## src/rtl/peak_sorter.sv

```systemverilog
// Keeps the NUM_PEAKS largest magnitudes of a frame in a sorted insertion register
// and drains them largest-first over a valid/ready source port at end of frame.
module peak_sorter #(
    parameter int DATA_WIDTH = 32,
    parameter int IDX_WIDTH  = 10,
    parameter int NUM_PEAKS  = 4
) (
    input  logic                  sink_clk,
    input  logic                  reset,
    input  logic                  sink_valid,
    output logic                  sink_ready,
    input  logic                  sink_sop,
    input  logic                  sink_eop,
    input  logic [DATA_WIDTH-1:0] sink_mag,
    input  logic [IDX_WIDTH-1:0]  sink_idx,
    output logic                  source_valid,
    input  logic                  source_ready,
    output logic                  source_sop,
    output logic                  source_eop,
    output logic [DATA_WIDTH-1:0] source_mag,
    output logic [IDX_WIDTH-1:0]  source_idx,
    output logic [15:0]           drop_cnt
);
    localparam int CW = $clog2(NUM_PEAKS + 1);

    typedef enum logic {COLLECT, DRAIN} state_t;

    state_t                state;
    logic [1:0]            rst_sync;
    logic                  rst_n;
    logic                  vld_q [NUM_PEAKS];
    logic [DATA_WIDTH-1:0] mag_q [NUM_PEAKS];
    logic [IDX_WIDTH-1:0]  idx_q [NUM_PEAKS];
    logic                  nv    [NUM_PEAKS];
    logic [DATA_WIDTH-1:0] nm    [NUM_PEAKS];
    logic [IDX_WIDTH-1:0]  ni    [NUM_PEAKS];
    logic [CW-1:0]         ptr, k, cnt, rd_p;
    logic [DATA_WIDTH-1:0] rd_mag;
    logic [IDX_WIDTH-1:0]  rd_idx;
    logic                  accept;

    // Assert asynchronously, release two edges later.
    always_ff @(posedge sink_clk or negedge reset) begin
        if (!reset) rst_sync <= 2'b00;
        else        rst_sync <= {rst_sync[0], 1'b1};
    end
    assign rst_n  = rst_sync[1];
    assign accept = sink_valid & sink_ready;

    // Insertion: strict less-than keeps an equal, earlier entry ahead.
    always_comb begin
        logic                  found;
        logic                  bv, pv;
        logic [DATA_WIDTH-1:0] pm;
        logic [IDX_WIDTH-1:0]  pi;
        found = 1'b0;
        pv    = 1'b0;
        pm    = '0;
        pi    = '0;
        cnt   = '0;
        for (int i = 0; i < NUM_PEAKS; i++) begin
            bv = vld_q[i] & ~sink_sop;
            if (found) begin
                nv[i] = pv;
                nm[i] = pm;
                ni[i] = pi;
            end else if (!bv || mag_q[i] < sink_mag) begin
                nv[i] = 1'b1;
                nm[i] = sink_mag;
                ni[i] = sink_idx;
                found = 1'b1;
            end else begin
                nv[i] = bv;
                nm[i] = mag_q[i];
                ni[i] = idx_q[i];
            end
            pv  = bv;
            pm  = mag_q[i];
            pi  = idx_q[i];
            cnt = cnt + CW'(nv[i]);
        end
    end

    always_comb begin
        rd_p   = source_valid ? ptr + CW'(1) : ptr;
        rd_mag = '0;
        rd_idx = '0;
        for (int i = 0; i < NUM_PEAKS; i++) begin
            if (CW'(i) == rd_p) begin
                rd_mag = mag_q[i];
                rd_idx = idx_q[i];
            end
        end
    end

    always_ff @(posedge sink_clk or negedge rst_n) begin
        if (!rst_n) begin
            state        <= COLLECT;
            sink_ready   <= 1'b1;
            source_valid <= 1'b0;
            source_sop   <= 1'b0;
            source_eop   <= 1'b0;
            source_mag   <= '0;
            source_idx   <= '0;
            drop_cnt     <= '0;
            ptr          <= '0;
            k            <= '0;
            for (int i = 0; i < NUM_PEAKS; i++) begin
                vld_q[i] <= 1'b0;
                mag_q[i] <= '0;
                idx_q[i] <= '0;
            end
        end else begin
            if (sink_valid && !sink_ready && drop_cnt != 16'hFFFF)
                drop_cnt <= drop_cnt + 16'd1;
            unique case (state)
                COLLECT: begin
                    if (accept) begin
                        for (int i = 0; i < NUM_PEAKS; i++) begin
                            vld_q[i] <= nv[i];
                            mag_q[i] <= nm[i];
                            idx_q[i] <= ni[i];
                        end
                        if (sink_eop) begin
                            state      <= DRAIN;
                            sink_ready <= 1'b0;
                            k          <= cnt;
                            ptr        <= '0;
                        end
                    end
                end
                DRAIN: begin
                    if (!source_valid || source_ready) begin
                        if (source_valid && source_eop) begin
                            for (int i = 0; i < NUM_PEAKS; i++)
                                vld_q[i] <= 1'b0;
                            state        <= COLLECT;
                            sink_ready   <= 1'b1;
                            source_valid <= 1'b0;
                            source_sop   <= 1'b0;
                            source_eop   <= 1'b0;
                        end else begin
                            ptr          <= rd_p;
                            source_valid <= 1'b1;
                            source_mag   <= rd_mag;
                            source_idx   <= rd_idx;
                            source_sop   <= (rd_p == '0);
                            source_eop   <= (rd_p == k - CW'(1));
                        end
                    end
                end
            endcase
        end
    end
endmodule
```

## config.mk

```make
export PLATFORM = asap7
export DESIGN_NAME = peak_sorter
export DESIGN_NICKNAME = d
export VERILOG_FILES = /design/src/rtl/peak_sorter.sv
export SDC_FILE = /design/constraint.sdc
export NUM_CORES = 1
export LEC_CHECK = 0
export ABC_AREA = 1
export BUFFER_PORTS_ARGS = -buffer_cell BUFx3_ASAP7_75t_R
export CELL_PAD_IN_SITES_DETAIL_PLACEMENT = 1
export CELL_PAD_IN_SITES_GLOBAL_PLACEMENT = 1
export CORE_AREA = 1 1 27.9 33.5
export CORNER = BC
export CTS_BUF_LIST = BUFx16f_ASAP7_75t_R
export CTS_CLUSTER_DIAMETER = 40
export DETAILED_ROUTE_END_ITERATION = 8
export DIE_AREA = 0 0 28.9 34.5
export HOLD_SLACK_MARGIN = 8.0
export PLACE_DENSITY = 0.54
export REMOVE_ABC_BUFFERS = 1
export SKIP_LAST_GASP = 1
export SYNTH_ARGS = -nofsm -noshare
export SYNTH_HDL_FRONTEND = slang
export SYNTH_SLANG_ARGS = --single-unit
```

## constraint.sdc

```tcl
# times in ps, capacitances in fF
create_clock -name sink_clk -period 740 [get_ports sink_clk]
set_input_delay 111 -clock sink_clk [delete_from_list [all_inputs] [get_ports sink_clk]]
set_output_delay 111 -clock sink_clk [all_outputs]
set_load 1 [all_outputs]
```

## asap7_excerpts/config.mk

```make
# From asap7/config.mk (excerpt)
# A value set with ?= is a default, which the design's own settings replace.
export DONT_USE_CELLS          = *x1p*_ASAP7* *xp*_ASAP7*
export DONT_USE_CELLS          += SDF* ICG*
export PLACE_DENSITY ?= 0.60
export MIN_ROUTING_LAYER       ?= M2
export MIN_CLK_ROUTING_LAYER   ?= M4
export MAX_ROUTING_LAYER       ?= M7
```

## asap7_excerpts/tech.lef

```lef
# From asap7/lef/asap7_tech_1x_201209.lef (excerpt)
LAYER M1
  TYPE ROUTING ;
  DIRECTION VERTICAL ;
  PITCH 0.036 ;
  WIDTH 0.018 ;
END M1
LAYER M2
  TYPE ROUTING ;
  DIRECTION HORIZONTAL ;
  WIDTH 0.018 ;
  PITCH 0.045 0.036 ;
END M2
LAYER M3
  TYPE ROUTING ;
  DIRECTION VERTICAL ;
  PITCH 0.036 ;
  WIDTH 0.018 ;
END M3
LAYER M4
  TYPE ROUTING ;
  DIRECTION HORIZONTAL ;
  PITCH 0.048 ;
  WIDTH 0.024 ;
END M4
LAYER M5
  TYPE ROUTING ;
  DIRECTION VERTICAL ;
  PITCH 0.048 ;
  WIDTH 0.024 ;
END M5
LAYER M6
  TYPE ROUTING ;
  DIRECTION HORIZONTAL ;
  PITCH 0.064 ;
  WIDTH 0.032 ;
END M6
LAYER M7
  TYPE ROUTING ;
  DIRECTION VERTICAL ;
  PITCH 0.064 ;
  WIDTH 0.032 ;
  TYPE ROUTING ;
  DIRECTION VERTICAL ;
END M7
# From asap7/lef/asap7sc7p5t_28_R_1x_220121a.lef (excerpt)
SITE asap7sc7p5t
  CLASS CORE ;
  SIZE 0.054 BY 0.270 ;
END asap7sc7p5t
```

## asap7_excerpts/setRC.tcl

```tcl
# From asap7/setRC.tcl (excerpt)
# kohm/um and fF/um, for estimates until the routed wires are extracted.
set_layer_rc -layer M2 -resistance 4.62311E-02 -capacitance 1.84542E-01
set_layer_rc -layer M3 -resistance 3.63251E-02 -capacitance 1.53955E-01
set_layer_rc -layer M4 -resistance 2.03083E-02 -capacitance 1.89434E-01
set_layer_rc -layer M5 -resistance 1.93005E-02 -capacitance 1.71593E-01
set_layer_rc -layer M6 -resistance 1.18619E-02 -capacitance 1.76146E-01
set_layer_rc -layer M7 -resistance 1.25311E-02 -capacitance 1.47030E-01
set_wire_rc -signal -resistance 3.23151E-02 -capacitance 1.73323E-01
set_wire_rc -clock -resistance 5.13971E-02 -capacitance 1.44549E-01
```

## asap7_excerpts/cells.lib

```liberty
/* Excerpt of the cell library that the flow read, with its values unchanged. It holds, for a
   selection of cell families, the type with the most instances after synthesis of the first run.
   Some cells of the worst setup path after layout of the first run are included. Some of that
   path's arcs have their delay table, in full. Where several tables fit an arc's edges, the slowest
   sets its delay; tables that set no delay on this path are left out. The other tables are samples,
   cut to their first index points. All files have the units and conditions of the first. Everything
   else is left out. */
/* asap7/lib/NLDM/asap7sc7p5t_AO_RVT_FF_nldm_211120.lib.gz */
library (asap7sc7p5t_AO_RVT_FF_nldm_211120) {
  delay_model : table_lookup;
  capacitive_load_unit (1,ff);
  leakage_power_unit : "1pW";
  time_unit : "1ps";
  voltage_unit : "1V";
  input_threshold_pct_fall : 50;
  input_threshold_pct_rise : 50;
  nom_temperature : 0;
  nom_voltage : 0.77;
  output_threshold_pct_fall : 50;
  output_threshold_pct_rise : 50;
  slew_lower_threshold_pct_fall : 10;
  slew_lower_threshold_pct_rise : 10;
  slew_upper_threshold_pct_fall : 90;
  slew_upper_threshold_pct_rise : 90;
  operating_conditions (PVT_0P77V_0C) {
    process : 1;
    temperature : 0;
    voltage : 0.77;
  }
  cell (AO21x1_ASAP7_75t_R) {
    area : 0.08748;
    leakage_power () {
      value : 82.0151;
    }
    pin (Y) {
      direction : output;
      function : "(A1 * A2) + (B)";
    }
    pin (A1) {
      direction : input;
      capacitance : 0.620008;
    }
    pin (A2) {
      direction : input;
      capacitance : 0.634173;
    }
    pin (B) {
      direction : input;
      capacitance : 0.634463;
    }
  }
}
/* asap7/lib/NLDM/asap7sc7p5t_INVBUF_RVT_FF_nldm_220122.lib.gz */
library (asap7sc7p5t_INVBUF_RVT_FF_nldm_211120) {
  lu_table_template (delay_template_7x7_x1) {
    variable_1 : input_net_transition;
    variable_2 : total_output_net_capacitance;
  }
  cell (INVx1_ASAP7_75t_R) {
    area : 0.04374;
    leakage_power () {
      value : 32.6162;
    }
    pin (Y) {
      direction : output;
      function : "!A";
      timing () {
        related_pin : "A";
        timing_sense : negative_unate;
        timing_type : combinational;
        cell_rise (delay_template_7x7_x1) {
          index_1 ("5, 10, 20, 40, 80, 160, 320");
          index_2 ("0.72, 1.44, 2.88, 5.76, 11.52, 23.04, 46.08");
          values ( \
            "5.14806, 7.10554, 10.9386, 18.4988, 33.611, 63.8098, 124.057", \
            "6.61307, 8.77241, 12.5882, 20.1878, 35.2695, 65.3812, 125.717", \
            "8.68634, 11.5546, 16.0743, 23.6779, 38.7117, 68.7532, 129.057", \
            "11.5826, 15.3862, 21.4407, 30.6086, 45.8807, 76.0423, 136.01", \
            "15.5679, 20.7902, 28.861, 41.2033, 59.6935, 89.9615, 149.886", \
            "21.3729, 28.3053, 39.0587, 55.8996, 80.5968, 117.616, 178.899", \
            "30.1036, 39.2435, 53.6985, 75.924, 109.691, 159.007, 233.942" \
          );
        }
      }
    }
    pin (A) {
      direction : input;
      capacitance : 0.683716;
    }
  }
}
/* asap7/lib/NLDM/asap7sc7p5t_OA_RVT_FF_nldm_211120.lib.gz */
library (asap7sc7p5t_OA_RVT_FF_nldm_211120) {
  lu_table_template (delay_template_7x7_x1) {
    variable_1 : input_net_transition;
    variable_2 : total_output_net_capacitance;
  }
  cell (OAI22x1_ASAP7_75t_R) {
    area : 0.1458;
    pin (Y) {
      direction : output;
      function : "(!A1 * !A2) + (!B1 * !B2)";
      timing () {
        related_pin : "A1";
        timing_sense : negative_unate;
        timing_type : combinational;
        when : "(!A2 * B1 * !B2)";
        cell_fall (delay_template_7x7_x1) {
          index_1 ("5, 10, 20, 40, 80, 160, 320");
          index_2 ("0.72, 1.44, 2.88, 5.76, 11.52, 23.04, 46.08");
          values ( \
            "7.29042, 8.77998, 11.6962, 17.4649, 28.9556, 51.8718, 97.6971", \
            "8.78707, 10.2902, 13.203, 18.9546, 30.3749, 53.3849, 99.1341", \
            "11.0838, 12.966, 16.2513, 22.0243, 33.4222, 56.2896, 102.191", \
            "14.056, 16.469, 20.8123, 27.9176, 39.7376, 62.8202, 108.497", \
            "17.723, 20.8961, 26.506, 35.8125, 51.0506, 75.2726, 120.5", \
            "22.2372, 26.2624, 33.7422, 45.9198, 65.6143, 97.016, 146.374", \
            "27.7247, 33.0916, 42.5134, 58.3255, 84.2271, 125.491, 188.646" \
          );
        }
      }
    }
    pin (A1) {
      direction : input;
      capacitance : 1.19764;
    }
    pin (A2) {
      direction : input;
      capacitance : 1.33519;
    }
    pin (B1) {
      direction : input;
      capacitance : 1.10439;
    }
    pin (B2) {
      direction : input;
      capacitance : 1.24926;
    }
  }
}
/* asap7/lib/NLDM/asap7sc7p5t_SIMPLE_RVT_FF_nldm_211120.lib.gz */
library (asap7sc7p5t_SIMPLE_RVT_FF_nldm_250407) {
  power_lut_template (power_template_7x7) {
    variable_1 : input_transition_time;
    variable_2 : total_output_net_capacitance;
  }
  cell (NAND2x1_ASAP7_75t_R) {
    area : 0.08748;
    cell_leakage_power : 73.0228;
    leakage_power () {
      value : 73.0228;
    }
    pin (Y) {
      direction : output;
      function : "(!A) + (!B)";
    }
    pin (A) {
      direction : input;
      capacitance : 1.07898;
    }
    pin (B) {
      direction : input;
      capacitance : 1.08055;
    }
  }
  cell (NOR2x1_ASAP7_75t_R) {
    area : 0.08748;
    cell_leakage_power : 45.8729;
    leakage_power () {
      value : 45.8729;
    }
    pin (Y) {
      direction : output;
      function : "(!A * !B)";
      internal_power () {
        related_pin : "B";
        rise_power (power_template_7x7) {
          index_1 ("5, 10");
          index_2 ("0.72, 1.44, 2.88");
          values ( \
            "0.582777, 0.596245, 0.607077", \
            "0.567803, 0.578972, 0.593691" \
          );
        }
      }
    }
    pin (A) {
      direction : input;
      capacitance : 1.08944;
    }
    pin (B) {
      direction : input;
      capacitance : 1.10419;
    }
  }
}
/* asap7/lib/NLDM/asap7sc7p5t_SEQ_RVT_FF_nldm_220123.lib */
library (asap7sc7p5t_SEQ_RVT_FF_nldm_220123) {
  lu_table_template (delay_template_7x7) {
    variable_1 : input_net_transition;
    variable_2 : total_output_net_capacitance;
  }
  power_lut_template (passive_power_template_7x1) {
    variable_1 : input_transition_time;
  }
  cell (DFFASRHQNx1_ASAP7_75t_R) {
    area : 0.37908;
    leakage_power () {
      value : 190.671;
    }
    pin (QN) {
      direction : output;
      function : "IQN";
      timing () {
        related_pin : "CLK";
        timing_sense : non_unate;
        timing_type : rising_edge;
        cell_fall (delay_template_7x7) {
          index_1 ("5, 10, 20, 40, 80, 160, 320");
          index_2 ("0.72, 1.44, 2.88, 5.76, 11.52, 23.04, 46.08");
          values ( \
            "36.5224, 40.4407, 46.7566, 56.3899, 71.9257, 99.6584, 153.253", \
            "38.0546, 41.9779, 48.2945, 57.9249, 73.4601, 101.169, 154.744", \
            "40.8568, 44.7739, 51.0991, 60.73, 76.2625, 103.966, 157.508", \
            "45.0069, 48.9207, 55.2367, 64.8754, 80.4174, 108.155, 161.747", \
            "50.5199, 54.4289, 60.7485, 70.3828, 85.9414, 113.695, 167.257", \
            "57.7569, 61.6462, 67.9493, 77.5765, 93.1119, 120.851, 174.49", \
            "66.8251, 70.6945, 76.9778, 86.5942, 102.135, 129.85, 183.41" \
          );
        }
      }
    }
    pin (CLK) {
      direction : input;
      capacitance : 0.503152;
      internal_power () {
        when : "(!D * !RESETN * !SETN * !QN)";
        rise_power (passive_power_template_7x1) {
          index_1 ("5, 10");
          values ( \
            "0.3345, 0.32966" \
          );
        }
      }
    }
    pin (D) {
      direction : input;
      capacitance : 0.623429;
    }
    pin (RESETN) {
      direction : input;
      capacitance : 0.802909;
    }
    pin (SETN) {
      direction : input;
      capacitance : 1.16446;
    }
    ff (IQN,IQNN) {
      clear : "!SETN";
      clocked_on : "CLK";
      next_state : "!D";
      preset : "!RESETN";
    }
  }
}
```

== After elaboration in Yosys (flattened, before gate mapping) ==
Cells that the tools add are included.

* Register bits: 243
* Bits of input ports: 48
* Output and inout port bits: 62
* Logic and storage cells: 133

* $add $sub $neg: 6
* Order comparisons: 4
* Eq/ne operators: 10
* Mux-type cells: 54
* Bitwise operators: 8
* Reduce and logical (&&, ||, !) cells: 28

{| class="wikitable"
|+ Operators with widths
! operator !! count
|-
| 2-to-1 mux 32 bit || 10
|-
| less-than comparator 32 bit || 4
|-
| 2-to-1 mux 10 bit || 10
|-
| 2-to-1 mux 1 bit || 22
|-
| AND reduction 3 bit || 7
|-
| adder 16 x 1 -> 16 bit, second input constant || 1
|-
| != test 16 bit, second input constant || 1
|-
| 2-to-1 mux 3 bit || 5
|-
| 2-to-1 mux 4 bit || 3
|-
| case mux 4 bit (2 select lines) || 1
|-
| AND reduction 4 bit || 2
|-
| == test 2 x 3 -> 1 bit, first input constant || 2
|-
| logical NOT 1 bit || 6
|-
| != test 2 bit, second input constant || 3
|-
| case mux 3 bit (2 select lines) || 1
|-
| nonzero test 2 bit || 3
|-
| bitwise AND 1 bit || 5
|-
| logical OR 1 bit || 5
|-
| != test 2 x 1 -> 1 bit, second input constant || 2
|-
| case mux 1 bit (2 select lines) || 2
|-
| adder 2 x 1 -> 3 bit || 1
|-
| adder 3 x 1 -> 3 bit || 1
|-
| adder 3 x 1 -> 3 bit, second input constant || 1
|-
| == test 1 x 3 -> 1 bit, first input constant || 1
|-
| 7 further kinds || 11
|}

== Depth between registers and ports, before layout ==
Gate-level depths: netlist of the first run.

* Depth after elaboration: 10
* Depth in mapped cells: 17
* Depth with buffers taken out: 14

== Worst setup path before layout of the first run ==
OpenSTA, ideal clock, no wires.

* Path kind: input-to-reg
* Start: in sink_mag[23]
* End: reg mag_q[37] in the netlist's numbering
* Setup time: 14.7 ps
* Arrival: 346.8 ps
* Required time: 725.3 ps
* Slack: 378.6 ps
* Cell stages on the path: 14
* Path buffers: 4
* Path through: BUFx2 XOR2x2 NAND2x1 NOR2x1 NAND2x1 NOR2x1 OAI21x1 AOI21x1 NAND2x2 OAI21x1 BUFx3 BUFx3 BUFx6f OA21x2

* Cells in the longest elaborated chain, start to end: 6
* Elaborated cells between the ends (all ways): 12
* Classes of those cells: 3 x order compare; 4 x mux; 5 x reduce/logical

{| class="wikitable"
|+ Ends and longest elaborated chain
! item !! RTL line !! source
|-
| from (decl) || 14 || <nowiki>input logic [DATA_WIDTH-1:0] sink_mag,</nowiki>
|-
| less-than comparator 32 bit || 67 || <nowiki>end else if (!bv || mag_q[i] < sink_mag) begin</nowiki>
|-
| logical OR 1 bit || 67 ||
|-
| 2-to-1 mux 1 bit || 67 ||
|-
| 2-to-1 mux 1 bit || 63 || <nowiki>if (found) begin</nowiki>
|-
| nonzero test 2 bit (no source line) || -- ||
|-
| AND reduction 3 bit (no source line) || -- ||
|-
| to (signal, indexed assignment) || 121 || <nowiki>mag_q[i] <= nm[i];</nowiki>
|-
| to (decl) || 32 || <nowiki>logic [DATA_WIDTH-1:0] mag_q [NUM_PEAKS];</nowiki>
|}

Several ways; a longest one is shown, not always the timed one.
A chain may end at the register's enable or synchronous reset.

== Final worst setup path of the first run ==
* Start: reg source_valid
* End: reg source_idx[0]

* Cells in the longest elaborated chain, start to end: 6
* Elaborated cells between the ends (all ways): 14
* Classes of those cells: 3 x eq/ne; 5 x mux; 1 x bitwise; 5 x reduce/logical

{| class="wikitable"
|+ Ends and longest elaborated chain
! item !! RTL line !! source
|-
| from (decl) || 16 || <nowiki>output logic source_valid,</nowiki>
|-
| from (signal assigned) || 100 || <nowiki>source_valid <= 1'b0;</nowiki>
|-
| from (signal assigned) || 139 || <nowiki>source_valid <= 1'b0;</nowiki>
|-
| from (signal assigned) || 144 || <nowiki>source_valid <= 1'b1;</nowiki>
|-
| 2-to-1 mux 3 bit || 85 || <nowiki>rd_p = source_valid ? ptr + CW'(1) : ptr;</nowiki>
|-
| logical NOT 3 bit || 89 || <nowiki>if (CW'(i) == rd_p) begin</nowiki>
|-
| 2-to-1 mux 10 bit (4 in series) || 89 ||
|-
| to (signal assigned) || 146 || <nowiki>source_idx <= rd_idx;</nowiki>
|-
| to (decl) || 21 || <nowiki>output logic [IDX_WIDTH-1:0] source_idx,</nowiki>
|}

Several ways; a longest one is shown, not always the timed one.

== The excerpt's cells in the synthesized netlist of the first run ==
{| class="wikitable"
|+ Cells by type
! library cell !! count !! area of all instances (µm²)
|-
| NOR2x1 || 294 || 25.719
|-
| INVx1 || 268 || 11.722
|-
| DFFASRHQNx1 || 243 || 92.116
|-
| AO21x1 || 194 || 16.971
|-
| NAND2x1 || 182 || 15.921
|-
| OAI22x1 || 15 || 2.187
|-
| types not in the excerpt (28) || 788 || 93.108
|-
| all cells || 1984 || 257.745
|}

== Slew, load and delay along the final worst setup path of the first run ==
With extracted wires. A load is pins plus wire; the timer also models wire resistance, so a delay can differ from the table's value at that load.

* Path kind: reg-to-reg
* Launch clock arrival: 56.6 ps

{| class="wikitable"
|+ Arcs
! library cell !! arc !! edge in and out !! wire delay to the input (ps) !! slew at the input (ps) !! output load (fF) !! arc delay (ps)
|-
| DFFASRHQNx1 || CLK -> QN || rise -> fall || 0.0 || 12.5 || 3.87 || 52.1
|-
| INVx1 || A -> Y || fall -> rise || 0.3 || 32.9 || 3.81 || 22.2
|-
| AND3x1 || A -> Y || rise -> rise || 0.5 || 30.4 || 1.89 || 25.6
|-
| XOR2x2 || A -> Y || rise -> rise || 0.2 || 16.5 || 2.96 || 29.3
|-
| NOR2x1 || A -> Y || rise -> fall || 0.3 || 13.6 || 28.23 || 68.2
|-
| INVx1 || A -> Y || fall -> rise || 6.6 || 159.2 || 35.07 || 143.6
|-
| OAI22x1 || A1 -> Y || rise -> fall || 19.1 || 246.6 || 0.75 || 25.4
|-
| AO221x1 || C -> Y || fall -> fall || 0.1 || 39.3 || 1.23 || 29.9
|-
| AO21x1 || A1 -> Y || fall -> fall || 0.2 || 13.1 || 0.74 || 16.7
|}

* Arrival: 496.8 ps
* Required time: 792.0 ps
* Slack: 295.2 ps

==> impl_results.md, run 1 <==
- Pre-antenna DRT Iters: 4
- CTS tree: done
- Fin cells: 2537
- First-pass GRT wire length: between 10000 and 15000 um
- Critical Path Start Type: register
- Synth warn: 1
- RSZ-0062 raised after global routing: no
- DR vias/cell: 7.22
- Slew Viols, Final: 0
- Final Hold Viols: 0
- Total die area: approximately 1000 um2
- I/O Buffers: 109
- Min cycle time layout: 445 ps
- Flops & latches, synth: 243
- N_diodes: 0
- DRC: 0
- Initial Utilization: 0.296
- Final WL: 7030 um
- Worst setup EP type: register
- Largest net degree at the start of global routing: 104
- Gates resized, CTS repair: 0
- PD cells: 3230 nW/um2
- CTS buffer count: 16
- R2R Setup Slk: 295 ps
- Final period utilization: 0.601
- Clock Skews: 7.89 ps
- Final #Nets: 2274
- Max cap viols: 0
- Final Instance Area: between 200 and 300 um2
- Worst slack, placed: ~240 ps
- Placed inst area: approximately 280 um2
- Commonest non-fill, non-tap cell in the layout: NOR2x1
- Via count: 18300
- Gpl congestion: 0.551
- Global route overflow: 0
- Post-synthesis sequential area ratio: 0.357
- Commonest cells after routing, fill and taps aside: 293 x NOR2x1, 270 x INVx1, 244 x TIEHIx1
- Clk slew on worst S/H paths: 13 ps
- Area growth from synthesis to layout: 10.1%
- Number of global-route vias before repair: ~17000
- WP data arrival: 497 ps
- Post-synthesis async set-or-reset flop share: 1.00
- Peak supply drop: between 2 and 2.5 mV
- Slew Limit Headroom: 0.211
- Iter 0 DRT Violations: ~270
- Worst-case reg-to-reg path depth: 8
- Area fraction in and, or, nand and nor cells after synthesis: 0.225
- Total GRT Usage: 0.0835
- Leakage: 163 nW
- Hold EP: rst_sync[1]$_DFF_PN0_
- Hold path cells: 1
- FF-to-FF End: source_idx[0]$_DFFE_PN0P_
- I/O pins: 110
- Post-synthesis area per instance: 0.130 um2
- Netlist Area Pre-Place: about 260 um2
- Top FF cell, synth: DFFASRHQNx1
- # Post-CTS Setup Buffers: 0
- # fillers: 4956
- Crit Path Max Fanout: 23
- CTS sink count: 243
- CTS root buf: BUFx16f
- Worst Path Required: 792 ps
- Mapped Cells: 1984
- Hold_sp: rst_sync[0]$_DFF_PN0_
- Tightest Pin Transition: 253 ps
- # setup viols final: 0
- Finished Core Util: 0.326
- Complex-gate fraction of the synthesized area: 0.271
- Row count: 120
- Yosys cell types: 34
- Number of hold-repair buffers added at the cts stage: 0
- Die X: 28.9 um
- Routed length per instance: ~2.8 um
- Status: finished, final reports clean
- Worst hold slack: 31.6 ps
- Maximum clock insertion buffer count: 3
- Largest family of logic cells by synthesized area: compound AO/OA/AOI/OAI gates
- Post-route ant nets: 0
- Placed Cells: 2509
- HPWL after DPL: 4510 um
- Die Ht: 34.5 um
- Worst R2R Start: source_valid$_DFFE_PN0P_
- Hold WC Path Type: reg -> reg
- Adder-cell share of the synthesized area: 0.0117
- Highest Clock Rate: 2250 MHz
- Share of post-route cells with drive strength above 1: 0.165
- Post-synthesis xor/xnor area fraction: 0.0412
- Critical setup path kind: reg -> reg
- Core Area: between 800 and 900 um2
- Insertion delay to the later sink of the worst-skew pair: about 61 ps
- H-tree levels: 1
- Worst setup slack after layout: 295 ps
[worst max-delay path, cell delays in order (launching register included)]
cell and delay, ps:
DFFASRHQNx1 52, INVx1 22, AND3x1 26, XOR2x2 29, NOR2x1 68, INVx1 144
OAI22x1 25, AO221x1 30, AO21x1 17
[final cells by class]
| cell class | count | area, um2 | share of cell area |
|---|---|---|---|
| clock buffer | 17 | 5.45 | 0.0192 |
| multi-input combinational | 1315 | 142 | 0.500 |
| timing repair buffer | 129 | 11.7 | 0.0412 |
| clock inverter | 11 | 0.977 | 0.00344 |
| sequential | 243 | 92.1 | 0.325 |
| tie | 244 | 10.7 | 0.0376 |
| tap | 301 | 8.78 | 0.0309 |
| inverter | 277 | 12.3 | 0.0433 |
[through the flow]
| step | TNS [ps] | power, mW |
|---|---|---|
| 5_1_grt | 0 | 0.948 |
| 4_1_cts | 0 | 0.925 |
| 3_5_place_dp | 0 | 0.505 |
| 3_3_place_gp | 0 | 0.504 |
| 6_report | 0 | 0.916 |
| 2_1_floorplan | -49057 | 0.467 |
[per-layer routing]
metal / track usage / wire (um)
M3: 0.182 / 3630
M2: 0.194 / 2870
M4: 0.0114 / 352
M6: 0 / 0
M7: 0 / 0
M5: 0.0154 / 182
[cells in the mapped netlist (all sizes together), types with 28 or more instances]
master     number  area (um2)
NAND3          47        7.54
NOR3           28        4.49
INV           277        12.2
DFFASRHQN     243        92.1
OA22           32        4.67
OAI21         171        19.9
NAND2         183        16.1
OA21           58        5.92
AOI21          70        8.16
XNOR2          28        4.52
AO21          194        17.0
XOR2           38        6.09
AO221          28        4.08
NOR2          294        25.7
BUF           148        11.7
[worst max-delay path by stage]
| stage | startpoint | endpoint | slack, ps | depth (start not counted) |
|---|---|---|---|---|
| after floorplan | sink_mag[24] | idx_q[0]$_DFFE_PN0P_ | -554 | 12 |
| after global placement | sink_mag[31] | idx_q[38]$_DFFE_PN0P_ | 245 | 14 |
| after detailed placement | sink_mag[31] | mag_q[107]$_DFFE_PN0P_ | 245 | 14 |
| after CTS | source_valid$_DFFE_PN0P_ | source_idx[0]$_DFFE_PN0P_ | 298 | 8 |
| after global routing | sink_mag[27] | idx_q[35]$_DFFE_PN0P_ | 282 | 15 |
| final | source_valid$_DFFE_PN0P_ | source_idx[0]$_DFFE_PN0P_ | 295 | 8 |
[flip-flops by register name (all words and copies together) (netlist names)]
signal,count
source_valid,1
state,1
rst_sync,2
source_idx,10
vld_q,4
source_eop,1
sink_ready,1
drop_cnt,16
k,3
source_mag,32
mag_q,128
source_sop,1
idx_q,40
ptr,3
[cell families (layout without fill, tap and decap cells)]
logic type	after synthesis	count (layout)
buffers and inverters	425	434
and+or+nand+nor	600	600
xor gates and xnor gates	66	66
AOI/OAI and AO/OA	626	626
adders and majority gates	23	23
DFF	243	243
other	1	244
[power breakdown]
group	internal, mW	switching (mW)
combinational	0.0519	0.0783
clock	0.216	0.205
sequential	0.357	0.00765
Note: power is estimated with default switching activity, not from simulation.
==> run 2, diff against run 1 <==
--- a/config.mk
+++ b/config.mk
@@ -5,18 +5,18 @@
 export SDC_FILE = /design/constraint.sdc
 export NUM_CORES = 1
 export LEC_CHECK = 0
-export ABC_AREA = 1
+export ABC_AREA = 0
 export BUFFER_PORTS_ARGS = -buffer_cell BUFx3_ASAP7_75t_R
 export CELL_PAD_IN_SITES_DETAIL_PLACEMENT = 1
 export CELL_PAD_IN_SITES_GLOBAL_PLACEMENT = 1
-export CORE_AREA = 1 1 27.9 33.5
+export CORE_AREA = 1 1 27 32.3
 export CORNER = BC
 export CTS_BUF_LIST = BUFx16f_ASAP7_75t_R
 export CTS_CLUSTER_DIAMETER = 40
 export DETAILED_ROUTE_END_ITERATION = 8
-export DIE_AREA = 0 0 28.9 34.5
+export DIE_AREA = 0 0 28 33.3
 export HOLD_SLACK_MARGIN = 8.0
-export PLACE_DENSITY = 0.54
+export PLACE_DENSITY = 0.53
 export REMOVE_ABC_BUFFERS = 1
 export SKIP_LAST_GASP = 1
 export SYNTH_ARGS = -nofsm -noshare
==> constraint.sdc (replaced) <==
# times in ps, capacitances in fF
create_clock -name sink_clk -period 410 [get_ports sink_clk]
set_input_delay 61.5 -clock sink_clk [delete_from_list [all_inputs] [get_ports sink_clk]]
set_output_delay 61.5 -clock sink_clk [all_outputs]
set_load 1 [all_outputs]
==> impl_results.md, run 2 <==
- FF-to-FF End: idx_q[16]$_DFFE_PN0P_
- Hold WC Path Type: in -> reg
- Max FFs per register: about 130
- Yosys cell types: 37
- Via count: 17200
- Crit path capture: idx_q[16]$_DFFE_PN0P_
- Crit path from: mag_q[125]$_DFFE_PN0P_
- Global route overflow: 0
- Final Hold Viols: 0
- DR vias/cell: 7.80
- Initial Utilization: 0.297
- Final Instance Area: 270 um2
- Synth warn: 1
- Top post-synthesis cells by count: 243 x DFFASRHQNx1, 205 x INVx1, 111 x AO21x1, 111 x BUFx2, 104 x NOR2x1
- PD cells: 22300 nW/um2
- Setup TNS: 0 ps
- Peak supply drop: roughly 6.5 mV
- R2R Setup Slk: 18 ps
- Commonest cells after routing, fill and taps aside: 244 x TIEHIx1, 243 x DFFASRHQNx1, 205 x INVx1
- Core Area: slightly above 800 um2
- Final period utilization: 0.956
- Total GRT Usage: 0.0850
- Number of global-route vias before repair: 16000
- RSZ-0062 raised after global routing: no
- Netlist Area Pre-Place: 240 um2
- Area leader, netlist: DFFASRHQNx1
- Post-synthesis area per instance: 0.147 um2
- Slew Viols, Final: 0
- CTS sink count: 243
- Critical setup path kind: reg -> reg
- Iter 0 DRT Violations: ~320
- H-tree levels: 1
- Worst setup slack after layout: 18.0 ps
- Worst slack, placed: 31.6 ps
- Critical Path Start Type: register
- Most common cell in the netlist: DFFASRHQNx1
- CTS root buf: BUFx16f
- Total die area: 932 um2
- Clk slew on worst S/H paths: 15 ps
- Largest net degree at the start of global routing: ~130
- HPWL after DPL: ~4500 um
- Leakage: 143 nW
- DRC: 0
- Flops & latches, synth: around 240
- Routed length per instance: 3.07 um
- Worst hold slack: approximately 18 ps
- Tightest Pin Transition: roughly 180 ps
- Die X: around 28 um
- Final WL: 6780 um
- Mapped Cells: 1630
- Insertion delay to the later sink of the worst-skew pair: 58 ps
- N_diodes: 0
- Top post-synthesis cells by area: DFFASRHQNx1 38%, OA222x2 6.3%, XNOR2x2 4.8%
- I/O Buffers: 109
- # Post-CTS Setup Buffers: 0
- Post-route ant nets: 0
- # setup viols final: 0
- WP data arrival: 432 ps
- Min cycle time layout: 392 ps
- First-pass GRT wire length: 9950 um
- Post-synthesis sequential area ratio: 0.384
- Post-synthesis async set-or-reset flop share: 1.00
- CTS buffer count: 16
- Area growth from synthesis to layout: 12.5%
- Share of post-route cells with drive strength above 1: 0.386
- Highest Clock Rate: between 2000 and 3000 MHz
- Fin cells: 2210
- Largest reg by FF count: mag_q
- Row count: 115
- Yosys top cell area share: 0.384
- Pre-antenna DRT Iters: 4
- Worst setup EP type: register
- Commonest non-fill, non-tap cell in the layout: TIEHIx1
- CTS tree: done
- Clock Skews: 7.00 ps
- Slew Limit Headroom: 0.432
- I/O pins: 110
- Top flop regs: mag_q x128, idx_q x40, source_mag x32
- Worst Path Required: around 450 ps
- Status: finished, final reports clean
- Max cap viols: 0
- Worst R2R Start: mag_q[125]$_DFFE_PN0P_
- Crit Path Max Fanout: 126
- Top FF cell, synth: DFFASRHQNx1
- Placed Cells: 2181
- Maximum clock insertion buffer count: 3
- Final #Nets: around 2000
- Gpl congestion: 0.571
- Worst-case reg-to-reg path depth: 9
- Placed inst area: approximately 260 um2
- Die Ht: 33.3 um
==> run 2: cell count changes after synthesis, moves of 44 or more <==
cell	delta
NAND3x1	-47
NOR2x1	-190
AO211x2	+46
AND2x2	+72
OAI21x1	-148
INVx1	-63
XNOR2x2	+45
OA211x2	+54
OA222x2	+86
OA31x2	+44
AO21x1	-83
NAND2x1	-173
==> run 2: how the worst min path moves through the flow <==
stage,startpoint,end,cells past startpoint
detailed placement,rst_sync[0]$_DFF_PN0_,rst_sync[1]$_DFF_PN0_,1
global placement,rst_sync[0]$_DFF_PN0_,rst_sync[1]$_DFF_PN0_,1
global route,sink_idx[9],idx_q[39]$_DFFE_PN0P_,2
CTS,sink_idx[9],idx_q[39]$_DFFE_PN0P_,2
finish,sink_idx[9],idx_q[39]$_DFFE_PN0P_,2
floorplan,rst_sync[0]$_DFF_PN0_,rst_sync[1]$_DFF_PN0_,1
==> run 2: power by group <==
group	switching [mW]	leakage (nW)	internal [mW]
Clock	0.352	5.93	0.387
Sequential	0.545	29.8	1.56
Combinational	1.38	107	1.79
Total	2.28	143	3.75
==> run 2: cell families after synthesis <==
group,Yosys count,synth area share
flops,243,0.384
other cells,1,0.000182
compound gates,564,0.325
simple gates,376,0.142
fa+ha+maj,26,0.0142
xor+xnor,78,0.0525
buf+inv,342,0.0821
==> run 2: through the flow <==
step	utilization	total power [mW]
final	0.334	6.02
after global routing	0.334	6.24
after CTS	0.334	6.06
after detailed placement	0.326	5.31
after global placement	0.326	5.29
after floorplan	-	4.69
==> run 2: repair_timing <==
item | in CTS | in global routing
hold endpoints to repair | 2 | 0
endpoints found under the setup margin | 0 | 0
resized for setup | 0 | 0
hold buffers | 3 | 0
==> run 2: area by class of cell <==
type                       count  area (um2)
fill                        4364         537
multi-input combinational   1044         128
sequential                   243        92.1
timing repair buffer         160        15.2
tie                          244        10.7
inverter                     205        9.00
tap                          288        8.40
clock buffer                  17        5.45
clock inverter                 9       0.816
==> run 2: worst max-delay path: stages, from the launching register on <==
cell	delay [ps]
DFFASRHQNx1	60
AND2x2	26
OR5x1	36
OR3x1	26
OR5x1	35
AO21x1	30
AOI22x1	23
BUFx24	33
AND2x2	32
OA31x2	19
==> run 2: routing by layer <==
layer | GRT usage | wire [um]
M7 | 0 | 0
M6 | 0 | 0
M5 | 0.0107 | 109
M4 | 0.0119 | 338
M3 | 0.192 | 3620
M2 | 0.194 | 2720
==> run 3, diff against run 2 <==
==> constraint.sdc (replaced) <==
# times in ps, capacitances in fF
create_clock -name sink_clk -period 498 [get_ports sink_clk]
set_input_delay 74.7 -clock sink_clk [delete_from_list [all_inputs] [get_ports sink_clk]]
set_output_delay 74.7 -clock sink_clk [all_outputs]
set_load 1 [all_outputs]
==> impl_results.md, run 3 (synthesis results as in run 2) <==
- Placed inst area: 261 um2
- Row count: ~120
- Clk slew on worst S/H paths: 17 ps
- Die Ht: around 33 um
- H-tree levels: 1
- Gpl congestion: approximately 0.57
- Worst Path Required: 541 ps
- Critical Path Start Type: register
- Reg area: 92.1 um2
- RSZ-0062 raised after global routing: no
- I/O pins: 110
- Worst hold slack: 26.3 ps
- Final WL: 6900 um
- WP data arrival: 443 ps
- DR vias/cell: 7.98
- M3 WL post-DR: 3630 um
- # fillers: 4388
- Highest Clock Rate: around 2500 MHz
- Die X: around 28 um
- Insertion delay to the later sink of the worst-skew pair: 59 ps
- First-pass GRT wire length: approximately 10000 um
- Setup TNS: 0 ps
- Min cycle time layout: 400 ps
- DRC: 0
- Max FFs per register: 128
- Maximum clock insertion buffer count: 3
- Pre-antenna DRT Iters: 4
- FF-to-FF End: mag_q[19]$_DFFE_PN0P_
- Routed length per instance: 3.15 um
- Leakage: 140 nW
- Peak supply drop: 5.89 mV
- Worst setup EP type: register
- Clock Skews: 7.55 ps
- Iter 0 DRT Violations: 398
- Slew Limit Headroom: 0.250
- Crit Path Max Fanout: 38
- Area growth from synthesis to layout: 11.3%
- Worst-case reg-to-reg path depth: 9
- R2R Setup Slk: 98 ps
- Total die area: 932 um2
- Worst R2R Start: mag_q[56]$_DFFE_PN0P_
- Wire length on M2: ~2800 um
- N_diodes: 0
- # Post-CTS Setup Buffers: 0
- # setup viols final: 0
- Initial Utilization: 0.297
- CTS tree: done
- Final period utilization: 0.803
- Hold WC Path Type: in -> async
- Multi-input logic area: 128 um2
- PD cells: 18600 nW/um2
- Finished Core Util: 0.331
- Number of hold-repair buffers added at the cts stage: 2
- Largest reg by FF count: mag_q
- Largest net degree at the start of global routing: approximately 130
- Status: finished, final reports clean
- Final #Nets: 1942
- Gates resized, CTS repair: 0
- Final Hold Viols: 0
- Core Area: 806 um2
- Slew Viols, Final: 0
- Routed M4 length: 376 um
- Number of global-route vias before repair: 16100
- Total GRT Usage: 0.0865
- Final Instance Area: 267 um2
- Share of post-route cells with drive strength above 1: 0.378
- Via count: 17500
- Top flop regs: mag_q x128, idx_q x40, source_mag x32
- Critical setup path kind: reg -> reg
- Tightest Pin Transition: 240 ps
- Commonest cells after routing, fill and taps aside: 244 x TIEHIx1, 243 x DFFASRHQNx1, 208 x INVx1
- Global route overflow: 0
- CTS buffer count: 16
- CTS root buf: BUFx16f
- Max cap viols: 0
- HPWL after DPL: ~4400 um
- Post-route ant nets: 0
- Commonest non-fill, non-tap cell in the layout: TIEHIx1
- CTS sink count: 243
- I/O Buffers: 109
## run 3: stage by stage
step / setup slack [ps] / total power [mW] / std cells
after floorplan: -352 / 3.86 / 1736
after CTS: 118 / 4.97 / 2190
final: 98.0 / 4.95 / 2190
after global routing: 99.4 / 5.12 / 2190
after global placement: 76.5 / 4.34 / 2162
after detailed placement: 74.4 / 4.36 / 2162
## run 3: how the worst max path moves through the flow
stage / start / to / slack, ps / depth (start not counted)
detailed placement: sink_mag[31] / idx_q[3]$_DFFE_PN0P_ / 74 / 10
global placement: sink_mag[31] / idx_q[3]$_DFFE_PN0P_ / 77 / 10
CTS: mag_q[56]$_DFFE_PN0P_ / mag_q[18]$_DFFE_PN0P_ / 118 / 9
global route: mag_q[54]$_DFFE_PN0P_ / mag_q[18]$_DFFE_PN0P_ / 99 / 9
finish: mag_q[56]$_DFFE_PN0P_ / mag_q[19]$_DFFE_PN0P_ / 98 / 9
floorplan: sink_mag[31] / idx_q[0]$_DFFE_PN0P_ / -352 / 8
## run 3: area by class of cell
type                            count  share of cell area
Multi-Input combinational cell   1044               0.480
Sequential cell                   243               0.345
Tie cell                          244              0.0400
Timing Repair Buffer              140              0.0473
Clock buffer                       17              0.0204
Clock inverter                      9             0.00208
Inverter                          205              0.0337
Tap cell                          288              0.0315
## run 3: routing by layer
layer | up-vias | global-route usage | share of wire
M1 | 6080 | - | -
M2 | 10600 | 0.199 | 0.40
M3 | 671 | 0.192 | 0.53
M4 | 89 | 0.0139 | 0.054
M5 | 0 | 0.0118 | 0.017
M6 | 0 | 0 | 0
M7 | - | 0 | 0
## run 3: worst max-delay path: stages, from the launching register on
cell	delay, ps
DFFASRHQNx1	52
XNOR2x2	30
AO221x1	24
OR4x1	34
OR5x1	38
AO21x1	23
NAND2x1	17
AO21x2	42
BUFx6f	29
OA222x2	47
## run 3: power breakdown
part	leakage, nW	switching, mW	internal [mW]
sequential	29.8	0.455	1.29
combinational	104	1.13	1.47
clock	5.87	0.290	0.318
